--- src/rtl/digital_clock_pkg.sv ---
// Shared types, limits and helpers for the configurable BCD time-of-day clock.
//   bcd2_t     : two BCD digits {tens, units}
//   bcd2_valid : both digits <= 9 and value <= max (BCD ordering matches numeric ordering)
//   to_12h     : 24-hour BCD hour -> 12-hour BCD hour (00 -> 12, 13..23 -> 01..11)
package digital_clock_pkg;

   typedef logic [7:0] bcd2_t;

   localparam bcd2_t SEC_MAX = 8'h59;
   localparam bcd2_t MIN_MAX = 8'h59;
   localparam bcd2_t HR_MAX  = 8'h23;

   function automatic logic bcd2_valid(input bcd2_t value, input bcd2_t max_val);
      return (value[7:4] <= 4'd9) && (value[3:0] <= 4'd9) && (value <= max_val);
   endfunction

   // Goes through binary so the subtract-12 never needs BCD borrow handling.
   function automatic bcd2_t to_12h(input bcd2_t hr);
      logic [4:0] bin;
      bin = (5'(hr[7:4]) * 5'd10) + 5'(hr[3:0]);
      if (bin == 5'd0) begin
         bin = 5'd12;
      end else if (bin > 5'd12) begin
         bin = bin - 5'd12;
      end
      if (bin >= 5'd10) begin
         return {4'd1, 4'(bin - 5'd10)};
      end
      return {4'd0, 4'(bin)};
   endfunction

endpackage

--- src/rtl/bcd2_counter.sv ---
// Two-digit BCD counter wrapping MAX -> 00; load has priority over inc.
//   clk, reset : clock, async active-high reset (clears to 00)
//   inc        : advance by one
//   load       : take ld_val
//   val        : current value
//   nxt        : value after this edge (lets the parent compare against the upcoming time)
//   carry_out  : inc && val == MAX
module bcd2_counter
   import digital_clock_pkg::*;
#(
   parameter bcd2_t MAX = 8'h59
) (
   input  logic  clk,
   input  logic  reset,
   input  logic  inc,
   input  logic  load,
   input  bcd2_t ld_val,
   output bcd2_t val,
   output bcd2_t nxt,
   output logic  carry_out
);

   bcd2_t val_q, val_d;

   // Next value: load, else BCD increment with units 9 -> 0 carrying into tens.
   always_comb begin
      val_d = val_q;
      if (load) begin
         val_d = ld_val;
      end else if (inc) begin
         if (val_q == MAX) begin
            val_d = '0;
         end else if (val_q[3:0] == 4'd9) begin
            val_d = {val_q[7:4] + 4'd1, 4'd0};
         end else begin
            val_d = {val_q[7:4], val_q[3:0] + 4'd1};
         end
      end
   end

   always_ff @(posedge clk or posedge reset) begin
      if (reset) begin
         val_q <= '0;
      end else begin
         val_q <= val_d;
      end
   end

   assign val       = val_q;
   assign nxt       = val_d;
   assign carry_out = inc && (val_q == MAX);

endmodule

--- src/rtl/digital_clock_cfg.sv ---
// Configurable BCD HH:MM:SS clock: prescaler, validated time load, minute alarm,
// day-wrap pulse and 12/24-hour display. Time is always held in 24-hour BCD.
//   clk, reset            : clock, async active-high reset
//   enable                : prescaler and time run when 1
//   mode_12h              : display-only 12-hour mode
//   load, ld_hr/min/sec   : strobe + 24-hour BCD time to load
//   alarm_wr, al_hr/min   : strobe + 24-hour BCD alarm to capture
//   alarm_en              : permits alarm_hit
//   ms_/ls_ hr/min/sec    : displayed digits (combinational from state)
//   pm                    : hour >= 12
//   load_err, day_wrap, alarm_hit : registered one-cycle pulses
module digital_clock_cfg
   import digital_clock_pkg::*;
#(
   parameter int unsigned TICKS_PER_SEC = 1
) (
   input  logic       clk,
   input  logic       reset,
   input  logic       enable,
   input  logic       mode_12h,
   input  logic       load,
   input  logic [7:0] ld_hr,
   input  logic [7:0] ld_min,
   input  logic [7:0] ld_sec,
   input  logic       alarm_wr,
   input  logic [7:0] al_hr,
   input  logic [7:0] al_min,
   input  logic       alarm_en,
   output logic [3:0] ms_hr,
   output logic [3:0] ls_hr,
   output logic [3:0] ms_min,
   output logic [3:0] ls_min,
   output logic [3:0] ms_sec,
   output logic [3:0] ls_sec,
   output logic       pm,
   output logic       load_err,
   output logic       day_wrap,
   output logic       alarm_hit
);

   localparam int unsigned TICK_W = (TICKS_PER_SEC > 1) ? $clog2(TICKS_PER_SEC) : 1;
   localparam logic [TICK_W-1:0] TICK_LAST = TICK_W'(TICKS_PER_SEC - 1);

   logic [TICK_W-1:0] presc_q, presc_d;
   bcd2_t             al_hr_q, al_hr_d;
   bcd2_t             al_min_q, al_min_d;
   logic              load_err_q, load_err_d;
   logic              day_wrap_q, day_wrap_d;
   logic              alarm_hit_q, alarm_hit_d;

   logic              sec_tick, ld_ok, al_ok, tick_eff;
   bcd2_t             sec_val, min_val, hr_val;
   bcd2_t             sec_nxt, min_nxt, hr_nxt;
   logic              sec_carry, min_carry, hr_carry;
   bcd2_t             hr_disp;

   // Validation of the load and alarm payloads.
   assign ld_ok = load && bcd2_valid(ld_hr, HR_MAX) && bcd2_valid(ld_min, MIN_MAX)
                       && bcd2_valid(ld_sec, SEC_MAX);
   assign al_ok = alarm_wr && bcd2_valid(al_hr, HR_MAX) && bcd2_valid(al_min, MIN_MAX);

   // A valid load swallows a coincident tick; a rejected load leaves timekeeping alone.
   assign sec_tick = enable && (presc_q == TICK_LAST);
   assign tick_eff = sec_tick && !ld_ok;

   bcd2_counter #(.MAX(SEC_MAX)) u_sec (
      .clk(clk), .reset(reset), .inc(tick_eff), .load(ld_ok), .ld_val(ld_sec),
      .val(sec_val), .nxt(sec_nxt), .carry_out(sec_carry)
   );

   bcd2_counter #(.MAX(MIN_MAX)) u_min (
      .clk(clk), .reset(reset), .inc(sec_carry), .load(ld_ok), .ld_val(ld_min),
      .val(min_val), .nxt(min_nxt), .carry_out(min_carry)
   );

   bcd2_counter #(.MAX(HR_MAX)) u_hr (
      .clk(clk), .reset(reset), .inc(min_carry), .load(ld_ok), .ld_val(ld_hr),
      .val(hr_val), .nxt(hr_nxt), .carry_out(hr_carry)
   );

   // Prescaler, alarm register and pulse next-state.
   always_comb begin
      presc_d  = presc_q;
      al_hr_d  = al_hr_q;
      al_min_d = al_min_q;
      if (ld_ok) begin
         presc_d = '0;
      end else if (enable) begin
         presc_d = sec_tick ? '0 : presc_q + TICK_W'(1);
      end
      if (al_ok) begin
         al_hr_d  = al_hr;
         al_min_d = al_min;
      end
      load_err_d  = (load && !ld_ok) || (alarm_wr && !al_ok);
      day_wrap_d  = hr_carry;
      // sec_carry implies the new seconds are 00; compare the new HH:MM to the stored alarm.
      alarm_hit_d = sec_carry && alarm_en && (min_nxt == al_min_q) && (hr_nxt == al_hr_q);
   end

   always_ff @(posedge clk or posedge reset) begin
      if (reset) begin
         presc_q     <= '0;
         al_hr_q     <= '0;
         al_min_q    <= '0;
         load_err_q  <= 1'b0;
         day_wrap_q  <= 1'b0;
         alarm_hit_q <= 1'b0;
      end else begin
         presc_q     <= presc_d;
         al_hr_q     <= al_hr_d;
         al_min_q    <= al_min_d;
         load_err_q  <= load_err_d;
         day_wrap_q  <= day_wrap_d;
         alarm_hit_q <= alarm_hit_d;
      end
   end

   // Display path: zero latency so mode_12h changes show in the same cycle.
   assign hr_disp = mode_12h ? to_12h(hr_val) : hr_val;
   assign {ms_hr, ls_hr}   = hr_disp;
   assign {ms_min, ls_min} = min_val;
   assign {ms_sec, ls_sec} = sec_val;
   assign pm        = (hr_val >= 8'h12);
   assign load_err  = load_err_q;
   assign day_wrap  = day_wrap_q;
   assign alarm_hit = alarm_hit_q;

endmodule

--- config.mk ---
export PLATFORM = ihp-sg13g2
export DESIGN_NAME = digital_clock_cfg
export DESIGN_NICKNAME = d
export VERILOG_FILES = /design/src/rtl/digital_clock_pkg.sv /design/src/rtl/bcd2_counter.sv /design/src/rtl/digital_clock_cfg.sv
export SDC_FILE = /design/constraint.sdc
export NUM_CORES = 1
export LEC_CHECK = 0
export BUFFER_PORTS_ARGS = -buffer_cell sg13g2_buf_2
export CORE_ASPECT_RATIO = 2
export CORE_MARGIN = 20
export CORE_UTILIZATION = 60
export CTS_BUF_LIST = sg13g2_buf_8
export CTS_CLUSTER_DIAMETER = 50
export DETAILED_ROUTE_END_ITERATION = 12
export PLACE_DENSITY = 0.95
export SYNTH_ARGS = -nofsm -noshare
export SYNTH_HDL_FRONTEND = slang
export SYNTH_SLANG_ARGS = --single-unit
--- constraint.sdc ---
create_clock -name clk -period 4.8 [get_ports clk]
set_input_delay 0.96 -clock clk [delete_from_list [all_inputs] [get_ports clk]]
set_output_delay 0.96 -clock clk [all_outputs]
set_load 0.01 [all_outputs]
# --- After elaboration in Yosys (flattened, before gate mapping) ---
# Cells that the tools add are included.
classes:
  n_addsub: 10
  multipliers: 1
  n_div: 0
  n_lt_le_gt_ge: 18
  eq_ne: 8
  n_shift: 0
  muxes: 21
  bitwise_logic: 1
  reduce_logical: 33
op_table:
  columns: ["operator", "count"]
  rows:
  - ["8-bit two-way mux", 15]
  - ["4-bit less-or-equal comparator (second input constant)", 10]
  - ["1-bit logical AND", 25]
  - ["4-bit by 1-bit adder with 4-bit output (second input constant)", 6]
  - ["8-bit by 7-bit less-or-equal comparator with 1-bit output (second input constant)", 3]
  - ["8-bit by 7-bit == test with 1-bit output (second input constant)", 2]
  - ["8-bit == test", 2]
  - ["8-bit by 6-bit less-or-equal comparator with 1-bit output (second input constant)", 2]
  - ["4-bit == test (second input constant)", 3]
  - ["5-bit two-way mux", 2]
  - ["8-bit by 6-bit == test with 1-bit output (second input constant)", 1]
  - ["8-bit by 5-bit >= comparator with 1-bit output (second input constant)", 1]
  - ["5-bit by 4-bit adder with 5-bit output", 1]
  - ["5-bit by 4-bit >= comparator with 1-bit output (second input constant)", 1]
  - ["5-bit by 4-bit > comparator with 1-bit output (second input constant)", 1]
  - ["5-bit zero test", 1]
  - ["5-bit by 4-bit subtractor with 5-bit output (second input constant)", 1]
  - ["4-bit by 3-bit multiplier with 4-bit output (second input constant)", 1]
  - ["1-bit two-way mux", 4]
  - ["2-bit nonzero test", 2]
  - ["4-bit subtractor (second input constant)", 1]
  - ["3-bit nonzero test", 1]
  - ["1-bit zero test", 2]
  - ["2-bit AND reduction", 1]
  - ["other kinds (3)", 3]
word_totals:
  ff_bits: 44
  latch_bits: 0
  ram_bits: 0
  rom_bits: 0
  in_bits: 47
  out_inout_bits: 28
  elab_cells: 102
  mem_count: 0

# --- Logic depth before layout (Yosys ltp) ---
# Gate-level depths: netlist of the first run.
depth:
  ltp_word: 14
  ltp_mapped: 10

# --- By module ---
# A second synthesis of the first run with hierarchy kept.
unflattened:
  cells_unflattened: 324
  hier_area_um2: 5114.5
modules_own_cells:
  columns: ["module", "instances", "cells_each", "area_each_um2", "seq_area_each_um2"]
  rows:
  - ["digital_clock_cfg", 1, 156, 2547.3, 979.8]
  - ["bcd2_counter (u_min ...)", 2, 55, 860.0, 391.9]
  - ["bcd2_counter (u_hr)", 1, 58, 847.2, 391.9]

# --- Worst setup path after synthesis of the first run ---
# Ideal clock, no wire load.
synth_path:
  path_type: "input port to output port"
  startpoint: "input mode_12h"
  endpoint: "output ls_hr[1]"
  t_arrival_ns: 1.395
  t_required_ns: 3.840
  slack_ns: 2.445
  stages: 4
  path_cell_list: "buf_1 > nand2_1 > mux2_1 > xnor2_1"
synth_between:
  elab_chain_cells: 1
synth_rtl:
  columns: ["item", "line_no", "rtl"]
  rows:
  - ["start: declaration", "digital_clock_cfg.sv:20", "input logic mode_12h,"]
  - ["8-bit two-way mux", "digital_clock_cfg.sv:120", "assign hr_disp = mode_12h ? to_12h(hr_val) : hr_val;"]
  - ["end: declaration", "digital_clock_cfg.sv:30", "output logic [3:0] ls_hr,"]
# Every way passes these cells.

# --- Worst setup path after layout of the first run ---
layout_path:
  startpoint: "register u_hr.val_q[2], in the netlist u_hr.val[2]"
  endpoint: "output ls_hr[1]"
layout_between:
  elab_chain_cells: 8
layout_rtl:
  columns: ["item", "line_no", "rtl"]
  rows:
  - ["start: declaration", "bcd2_counter.sv:23", "bcd2_t val_q, val_d;"]
  - ["start signal: assignment", "bcd2_counter.sv:45", "val_q <= val_d;"]
  - ["5-bit by 4-bit adder with 5-bit output *", "digital_clock_pkg.sv:20", "bin = (5'(hr[7:4]) * 5'd10) + 5'(hr[3:0]);"]
  - ["5-bit by 4-bit subtractor with 5-bit output / 5-bit by 4-bit > comparator with 1-bit output (equally long branches)", "digital_clock_pkg.sv:24, digital_clock_pkg.sv:23", null]
  - ["5-bit two-way mux", "digital_clock_pkg.sv:23", "end else if (bin > 5'd12) begin"]
  - ["5-bit two-way mux *", "digital_clock_pkg.sv:21", "if (bin == 5'd0) begin"]
  - ["5-bit by 4-bit >= comparator with 1-bit output / 4-bit subtractor (equally long branches)", "digital_clock_pkg.sv:26, digital_clock_pkg.sv:27", null]
  - ["1-bit two-way mux / 8-bit two-way mux (equally long branches)", "digital_clock_pkg.sv:26", "if (bin >= 5'd10) begin"]
  - ["8-bit two-way mux *", "digital_clock_pkg.sv:29", "return {4'd0, 4'(bin)};"]
  - ["8-bit two-way mux *", "digital_clock_cfg.sv:120", null]
# Mark *: on every way between the ends. The rest lies on a longest branch, timed or not. The select of a mux whose other input is x is not followed.

==> results.py, run 1 <==
metrics = {
    "outcome": {
        "outcome": "completed",
    },
    "floorplan": {
        "start_util_pct": 61.7,
        "die_x_um": 111,
        "io_pins": 75,
        "tap_cells": 0,
        "fp.dieH_um": 183,
        "dieArea_mm2": 0.0204,
        "rows": 37,
        "core_mm2": 0.00994,
    },
    "pwr": {
        "power_leakage_nw": 236,
        "vdd_drop_max_uv": 2020,
        "power_density_mw_per_mm2": 170,
    },
    "sta": {
        "slew_violations": 0,
        "drv_fanout": 0,
        "hold_viol": 0,
        "tns_ps": 0,
        "max_slew_margin_pct": 85.7,
        "setup_viol": 0,
        "rsz0062_at_grt": "false",
        "finalCritPeriodShare_pct": 62.7,
        "fin_skew_ps": 3.19,
        "max_freq_mhz": 332,
        "tightest_slew_ps": 360,
        "final.min_clock_period_ps": 3010,
    },
    "critical_path": {
        "r2r_slack_ps": 2880,
        "r2r-end": "alarm_hit",
        "slowest_delay_ps": 270,
        "slowest_stage": "nor4_1",
        "worstPathCellList": "buf_1 -> a21oi_1 -> or2_1 -> a221oi_1 -> o21ai_1 -> and4_1 -> nor4_1 -> mux2_1 -> xnor2_1 -> buf_2",
        "start_kind": "register",
        "crit_end": "ls_hr[1]",
        "cp-end-kind": "primary output",
        "timing.rr.start": "u_sec.val[0]",
        "required_ps": 3840,
        "critPathKind": "register to primary output",
        "timing.reg2reg.worst_path_depth": 9,
        "critPathArrivalTime_ps": 2050,
        "critPathLaunch": "u_hr.val[2]",
        "crit_path_max_fanout": 8,
    },
    "cts": {
        "cts_root_buf": "buf_8",
        "cts_resized": 0,
        "numCtsBuffers": 9,
        "cts_setup_buffers": 0,
        "h-tree-depth": 3,
        "cts_hold_buf": 0,
        "clockBufferDepth": 2,
        "clkLatencyLatePin_ps": 170,
        "cts_tree": "built",
        "clock-sinks": 44,
        "clk_pin_slew_ps": 30,
    },
    "logic_synthesis": {
        "yosysSeqAreaShare_pct": 35.2,
        "syn-num-nets": 457,
        "syn_inst": 410,
        "synth_cell_types": 37,
        "synthFlopType": "dfrbpq_1",
        "synth_seq_cells": 44,
        "yosysWarnings": 1,
        "syn_area_per_cell_um2": 15.0,
        "syn-cell-area_mm2": 0.00613,
    },
    "layout": {
        "nNetsFinal": 543,
        "final_common_cell": "buf_2",
        "synthToLayoutAreaGrowth_pct": 12.1,
        "finalNonFillerCells": 498,
        "drive_gt1_share_pct": 19.5,
        "mostFrequentLayoutCells": "74 x buf_2, 44 x dfrbpq_1, 34 x nor2_1",
        "diodes": 0,
    },
    "detailed_routing": {
        "vias": 3455,
        "drt-total-wl_um": 13800,
        "viasPerCell": 6.94,
        "drcViolationCount": 0,
        "first_pass_iters": 5,
        "ant_nets": 0,
        "dr.first_iter.drc_count": 472,
        "avgRoutedWirePerCell_um": 27.6,
    },
    "worst_hold_path": {
        "hold_path_class": "register to register",
        "hp-start": "al_hr_q[6]",
    },
    "place": {
        "place_congestion": 0.548,
        "place_hpwl_um": 11400,
        "port_buffers": 74,
        "dpl.cell_count": 485,
    },
    "global_route": {
        "grt_pass1_wl_um": 21300,
        "grt.overflow.total": 0,
        "antenna_found_initial": 0,
        "grt_max_degree": 9,
        "track_usage_pct": 9.61,
        "grt_pass1_vias": 3159,
    },
    "run": {
        "maxCapViolations": 0,
    },
}
==> critical path, delay by kind of cell, from the launching register on <==
kind / cells / cell delay, ps
XOR/XNOR: 1 / 100
AND/OR/NAND/NOR: 3 / 530
multiplexers: 1 / 230
buffers and inverters: 2 / 300
flip-flops: 1 / 260
AO/OA/AOI/OAI: 3 / 470
==> state kept, by name (all words and copies together), names as in the netlist <==
name,flops
al_min_q,8
day_wrap,1
al_hr_q,8
load_err,1
u_min.val,8
alarm_hit,1
u_hr.val,8
u_sec.val,8
presc_q,1
==> where the power goes <==
part | switching (mW) | internal [mW]
Sequential | 0.0556 | 0.585
Combinational | 0.153 | 0.146
Clock | 0.0921 | 0.140
Total | 0.300 | 0.871
==> cell families after synthesis <==
logic type                after synthesis  synth area share (%)
DFF                                    44                  35.2
AOI/OAI and AO/OA                      74                  12.0
buffers and inverters                  48                  7.96
muxes                                  25                  7.40
and+or+nand+nor                       191                  30.8
xor gates and xnor gates               28                  6.63
==> area by class of cell <==
cell class                 count  area [um2]
fill                         472        3060
timing repair buffer         106         904
clock buffer                   9         212
inverter                      17        94.3
clock inverter                 4        21.8
sequential                    44        2160
multi-input combinational    318        3490
==> metrics by stage <==
step                worst slack [ps]  hold slack (ps)  utilization (%)  power [mW]  area [um2]
floorplan                       2440              265                -       0.841        6130
global placement                2110              285             66.8       0.926        6640
detailed placement              2000              295             66.8       0.940        6640
CTS                             1800              303             69.2        1.17        6870
global route                    1670              322             69.2        1.23        6870
finish                          1790              298             69.2        1.17        6870
==> metal layers <==
metal   vias to the layer above  routed length, um  global-route usage (%)
Metal1                     1657                  -                       -
Metal2                     1552               7750                    29.7
Metal3                      241               4220                    9.99
Metal5                        -                 36                       0
Metal4                        5               1760                    1.55
==> synthesized netlist by cell type (6+ instances only) <==
library cell   n  area share, %
a21o_1         6            1.2
a21oi_1       31            4.6
a221oi_1       7            1.7
and2_1        11            1.6
buf_1         18            2.1
buf_4          8            1.9
dfrbpq_1      44             35
inv_1         16            1.4
mux2_1        25            7.4
nand2_1       17            2.0
nand2b_1      16            2.4
nand3_1       14            2.1
nand3b_1       6            1.2
nand4_1       16            2.8
nor2_1        34            4.0
nor2b_1       15            2.2
nor3_1        19            2.8
nor4_1         6            1.1
o21ai_1       26            3.8
or4_1          9            2.1
xnor2_1       17            4.0
xor2_1        11            2.6
==> worst min-delay path by stage <==
stage	endpoint	slack, ps	cells after the start
detailed placement	al_hr_q[6]	290	1
floorplan	al_hr_q[6]	260	1
finish	al_hr_q[6]	300	1
global placement	presc_q	290	2
global route	al_hr_q[7]	320	1
CTS	al_hr_q[6]	300	1
Note: power is estimated with default switching activity, not from simulation.
==> inputs of run 2 (changes only) <==
- CORE_UTILIZATION: 60 -> 52
- PLACE_DENSITY: 0.95 -> 0.89
- clock period: 4.8 -> 2.7 ns (I/O delays scaled with it)
==> results.py, run 2 (same netlist as run 1, synthesis figures left out) <==
metrics = {
    "detailed_routing": {
        "ant_nets": 0,
        "wl_metal4_um": 1420,
        "drcViolationCount": 0,
        "vias": 3369,
        "wl_metal2_um": 7560,
        "avgRoutedWirePerCell_um": 27.5,
        "viasPerCell": 6.75,
        "drt-total-wl_um": 13700,
        "first_pass_iters": 5,
        "dr.first_iter.drc_count": 209,
        "wl_metal3_um": 4730,
    },
    "cts": {
        "clkLatencyLatePin_ps": 170,
        "clockBufferDepth": 2,
        "clk_pin_slew_ps": 30,
        "cts_resized": 0,
        "cts_tree": "built",
        "cts_root_buf": "buf_8",
        "cts_setup_buffers": 0,
        "cts_hold_buf": 0,
        "h-tree-depth": 3,
        "numCtsBuffers": 9,
        "clock-sinks": 44,
    },
    "global_route": {
        "antenna_found_initial": 0,
        "grt_pass1_vias": 3038,
        "grt_pass1_wl_um": 20700,
        "grt.metal2_usage_pct": 25.3,
        "gr-usage-metal3_pct": 9.43,
        "track_usage_pct": 8.40,
        "grt_max_degree": 9,
        "grt_util_metal4_pct": 1.39,
        "grt_busiest_layer": "Metal2",
        "grt.overflow.total": 0,
    },
    "pwr": {
        "power_leakage_nw": 307,
        "power.total_mw": 2.08,
        "vdd_drop_max_uv": 2320,
        "power_density_mw_per_mm2": 302,
    },
    "worst_hold_path": {
        "hold_path_class": "register to register",
        "whs_path_depth": 1,
        "hp-start": "al_hr_q[6]",
        "min_to": "al_hr_q[6]",
    },
    "layout": {
        "multi_input_area_mm2": 0.00349,
        "seqCellArea_mm2": 0.00216,
        "finalNonFillerCells": 499,
        "nFillCells": 615,
        "nNetsFinal": 544,
        "mostFrequentLayoutCells": "75 x buf_2, 44 x dfrbpq_1, 34 x nor2_1",
        "synthToLayoutAreaGrowth_pct": 12.3,
        "drive_gt1_share_pct": 19.6,
        "final_common_cell": "buf_2",
        "diodes": 0,
    },
    "critical_path": {
        "cp.depth": 10,
        "crit_path_max_fanout": 8,
        "timing.reg2reg.worst_path_depth": 8,
        "slowest_stage": "dfrbpq_1",
        "slowest_delay_ps": 260,
        "start_kind": "register",
        "crit_family": "simple AND/OR/NAND/NOR gates",
        "cp-end-kind": "primary output",
        "crit_buf_inv": 2,
        "critPathArrivalTime_ps": 1960,
        "required_ps": 2160,
        "timing.rr.start": "u_sec.val[6]",
        "critPathKind": "register to primary output",
        "worstPathCellList": "buf_1 -> nor2_2 -> or2_1 -> a221oi_1 -> o21ai_1 -> and4_1 -> nor4_1 -> mux2_1 -> xnor2_1 -> buf_2",
        "r2r_slack_ps": 740,
        "r2r-end": "alarm_hit",
    },
    "sta": {
        "max_slew_margin_pct": 84.9,
        "slew_violations": 0,
        "fin_ws_ps": 204,
        "max_freq_mhz": 401,
        "tns_ps": 0,
        "rsz0062_at_grt": "false",
        "fin_skew_ps": 2.56,
        "setup_viol": 0,
        "finalCritPeriodShare_pct": 92.5,
        "hold_viol": 0,
        "drv_fanout": 0,
        "tightest_slew_ps": 380,
        "final.min_clock_period_ps": 2500,
    },
    "place": {
        "dpl.cell_count": 486,
        "place_congestion": 0.529,
        "place_hpwl_um": 11500,
        "pre_cts_ws_ps": 399,
        "port_buffers": 74,
    },
    "floorplan": {
        "start_util_pct": 54.5,
        "io_pins": 75,
        "tap_cells": 0,
        "die_x_um": 117,
        "dieArea_mm2": 0.0226,
        "rows": 39,
        "core_mm2": 0.0113,
        "fp.dieH_um": 194,
    },
    "run": {
        "maxCapViolations": 0,
    },
    "outcome": {
        "outcome": "completed",
    },
}
==> run 2: cell count changes in the layout (fill, tap and decap cells not counted), sizes merged <==
| cell | change |
|---|---|
| buf | +1 |
==> run 2: through the flow <==
| stage | hold slack, ps | cell area, um2 | util (%) |
|---|---|---|---|
| 6_report | 292 | 6880 | 61.2 |
| 5_1_grt | 310 | 6880 | 61.2 |
| 4_1_cts | 295 | 6880 | 61.2 |
| 3_5_place_dp | 287 | 6650 | 59.1 |
| 3_3_place_gp | 289 | 6650 | 59.1 |
| 2_1_floorplan | 265 | 6130 | - |
==> run 2: worst max-delay path by stage <==
| stage | from | end | slack [ps] |
|---|---|---|---|
| 6_report | u_hr.val[2] | ls_hr[1] | 200 |
| 3_3_place_gp | u_hr.val[2] | ls_hr[1] | 460 |
| 2_1_floorplan | u_hr.val[2] | ls_hr[1] | 770 |
| 4_1_cts | u_hr.val[2] | ls_hr[1] | 190 |
| 3_5_place_dp | u_hr.val[2] | ls_hr[1] | 400 |
| 5_1_grt | u_hr.val[2] | ls_hr[1] | 70 |
==> run 2: area by class of cell <==
cell class / count / area share [%]
clock buffer: 9 / 3.08
inverter: 17 / 1.37
multi-input combinational: 318 / 50.7
clock inverter: 4 / 0.316
timing repair buffer: 107 / 13.3
sequential: 44 / 31.3
==> run 2: routing by layer <==
| metal | part of all wire (%) | vias to the layer above |
|---|---|---|
| Metal5 | 0.10 | - |
| Metal4 | 10 | 2 |
| Metal3 | 34 | 197 |
| Metal2 | 55 | 1512 |
| Metal1 | - | 1658 |
==> run 2: worst register-to-register path, stage by stage (launching register included) <==
cell      delay, ps
dfrbpq_1        220
nand2b_1        160
or4_1           310
nor4_2          320
and3_1          220
a21oi_1          80
a221oi_1        160
nand4_1         190
nor4_2          160
==> run 2: report_power, final <==
| group | total (mW) | switching [mW] | internal (mW) |
|---|---|---|---|
| Combinational | 0.527 | 0.268 | 0.259 |
| Sequential | 1.14 | 0.100 | 1.04 |
| Clock | 0.410 | 0.161 | 0.249 |
==> inputs of run 3 (changes only) <==
- ABC_AREA: default -> 1
- PLACE_DENSITY: 0.89 -> 0.9
==> results.py, run 3 <==
metrics = {
    "critical_path": {
        "cp-end-kind": "primary output",
        "slowest_stage": "dfrbpq_1",
        "critPathKind": "register to primary output",
        "cp_common_cell": "nand2_1",
        "r2r_slack_ps": 740,
        "crit_path_max_fanout": 5,
        "critPathArrivalTime_ps": 1930,
        "worstPathCellList": "inv_1 -> nand2_1 -> nand2_1 -> nand2_1 -> nor2b_1 -> xnor2_1 -> nand2b_1 -> o21ai_1 -> nor2_1 -> nor2_1 -> nand2_1 -> a21oi_2 -> nand2b_1 -> nand2b_1 -> a21oi_1 -> buf_2",
        "required_ps": 2160,
        "slowest_delay_ps": 230,
        "start_kind": "register",
    },
    "logic_synthesis": {
        "synthFlopType": "dfrbpq_1",
        "synth.top_cells.by_area": "dfrbpq_1 38%, nand2_1 14%, nor2_1 7.1%, nand3_1 6.5%, inv_1 5.3%",
        "synthTopCellsByCount": "110 x nand2_1, 55 x inv_1, 55 x nor2_1, 44 x dfrbpq_1, 40 x nand3_1",
        "syn_inst": 455,
        "yosysTopAreaCell": "dfrbpq_1",
        "synth_seq_cells": 44,
        "synth_cell_types": 28,
        "yosysMostFrequentCell": "nand2_1",
        "yosysSeqAreaShare_pct": 38.3,
        "yosysWarnings": 1,
        "synth.top_cell.area_share_pct": 38.3,
        "syn-num-nets": 502,
        "syn_area_per_cell_um2": 12.4,
        "syn-cell-area_mm2": 0.00562,
    },
    "global_route": {
        "grt_pass1_vias": 2890,
        "grt.overflow.total": 0,
        "antenna_found_initial": 0,
        "track_usage_pct": 8.16,
        "grt_max_degree": 9,
        "grt_pass1_wl_um": 18500,
    },
    "detailed_routing": {
        "drcViolationCount": 0,
        "dr.first_iter.drc_count": 156,
        "wl_metal4_um": 654,
        "wl_metal3_um": 4490,
        "avgRoutedWirePerCell_um": 22.0,
        "drt-total-wl_um": 12000,
        "ant_nets": 0,
        "first_pass_iters": 5,
        "wl_metal2_um": 6830,
        "viasPerCell": 5.84,
        "vias": 3182,
        "top_layer": "Metal4",
    },
    "cts": {
        "h-tree-depth": 3,
        "clkLatencyLatePin_ps": 180,
        "clock-sinks": 44,
        "clk_pin_slew_ps": 30,
        "cts_root_buf": "buf_8",
        "numCtsBuffers": 9,
        "clockBufferDepth": 2,
        "cts_setup_buffers": 0,
        "cts_tree": "built",
    },
    "pwr": {
        "power_density_mw_per_mm2": 302,
        "power.total_mw": 1.97,
        "vdd_drop_max_uv": 2020,
        "power_leakage_nw": 276,
    },
    "sta": {
        "max_freq_mhz": 405,
        "tns_ps": 0,
        "fin_hold_ws_ps": 287,
        "final.min_clock_period_ps": 2470,
        "finalCritPeriodShare_pct": 91.5,
        "max_slew_margin_pct": 89.5,
        "slew_violations": 0,
        "rsz0062_at_grt": "false",
        "drv_fanout": 0,
        "hold_viol": 0,
        "tightest_slew_ps": 263,
        "fin_skew_ps": 3.85,
        "setup_viol": 0,
    },
    "worst_hold_path": {
        "hold_path_class": "register to register",
    },
    "layout": {
        "mostFrequentLayoutCells": "110 x nand2_1, 74 x buf_2, 59 x inv_1",
        "drive_gt1_share_pct": 20.7,
        "diodes": 0,
        "final_common_cell": "nand2_1",
        "synthToLayoutAreaGrowth_pct": 15.6,
        "nNetsFinal": 590,
    },
    "floorplan": {
        "core_mm2": 0.0105,
        "start_util_pct": 53.7,
        "io_pins": 75,
        "tap_cells": 0,
        "rows": 38,
        "die_x_um": 114,
        "fp.dieH_um": 187,
        "dieArea_mm2": 0.0212,
    },
    "run": {
        "maxCapViolations": 0,
    },
    "place": {
        "place_congestion": 0.537,
        "place_hpwl_um": 10000,
        "port_buffers": 74,
    },
    "outcome": {
        "outcome": "completed",
    },
}
run 3: repair_timing:
item | in CTS | in global routing
gates resized for setup | 0 | 3
endpoints found under the setup margin | 0 | 2
hold buffers | 0 | 0
run 3: per-layer routing:
metal,vias up,track usage [%]
Metal5,-,0
Metal4,0,0.115
Metal3,129,10.3
Metal2,1380,24.0
Metal1,1673,-
run 3: where the power goes:
part           internal [mW]  switching (mW)
clock network          0.249           0.171
logic                  0.204           0.245
registers               1.02          0.0815
run 3: kinds of logic (layout without fill, tap and decap cells):
logic type | after synthesis | count (layout) | synth area share (%)
buffers and inverters | 78 | 168 | 9.48
multiplexers | 1 | 1 | 0.323
AO/OA/AOI/OAI | 47 | 47 | 7.93
XOR/XNOR | 16 | 16 | 4.13
AND/OR/NAND/NOR | 269 | 269 | 39.8
flip-flops | 44 | 44 | 38.3
run 3: final timing paths:
check,start,to,cells after the start
setup / recovery,u_hr.val[6],ls_hr[2],16
hold / removal,al_min_q[1],al_min_q[1],2
setup reg to reg,u_sec.val[0],alarm_hit,15
hold reg to reg,al_min_q[1],al_min_q[1],2
max in group asynchronous,reset,u_sec.val[4],4
min in group asynchronous,reset,al_hr_q[4],2
run 3: final cells by class:
cell class / instances / area (um2)
inverter: 64 / 376
sequential: 44 / 2160
multi-input combinational: 333 / 2940
clock buffer: 9 / 212
fill: 608 / 3980
clock inverter: 4 / 21.8
timing repair buffer: 91 / 795
run 3: critical path, delay by kind of cell (launching register included):
kind | cells | cell delay, ps
flip-flops | 1 | 230
AND/OR/NAND/NOR | 10 | 840
AO/OA/AOI/OAI | 3 | 360
XOR/XNOR | 1 | 100
buffers and inverters | 2 | 190
run 3: metrics by stage:
stage | worst slack, ps | area, um2 | utilization [%] | instances
after floorplan | 666 | 5620 | - | 455
after global placement | 414 | 6260 | 59.7 | 532
after detailed placement | 357 | 6260 | 59.7 | 532
after CTS | 168 | 6500 | 62.0 | 545
after global routing | 14.7 | 6500 | 62.1 | 545
final | 229 | 6500 | 62.1 | 545
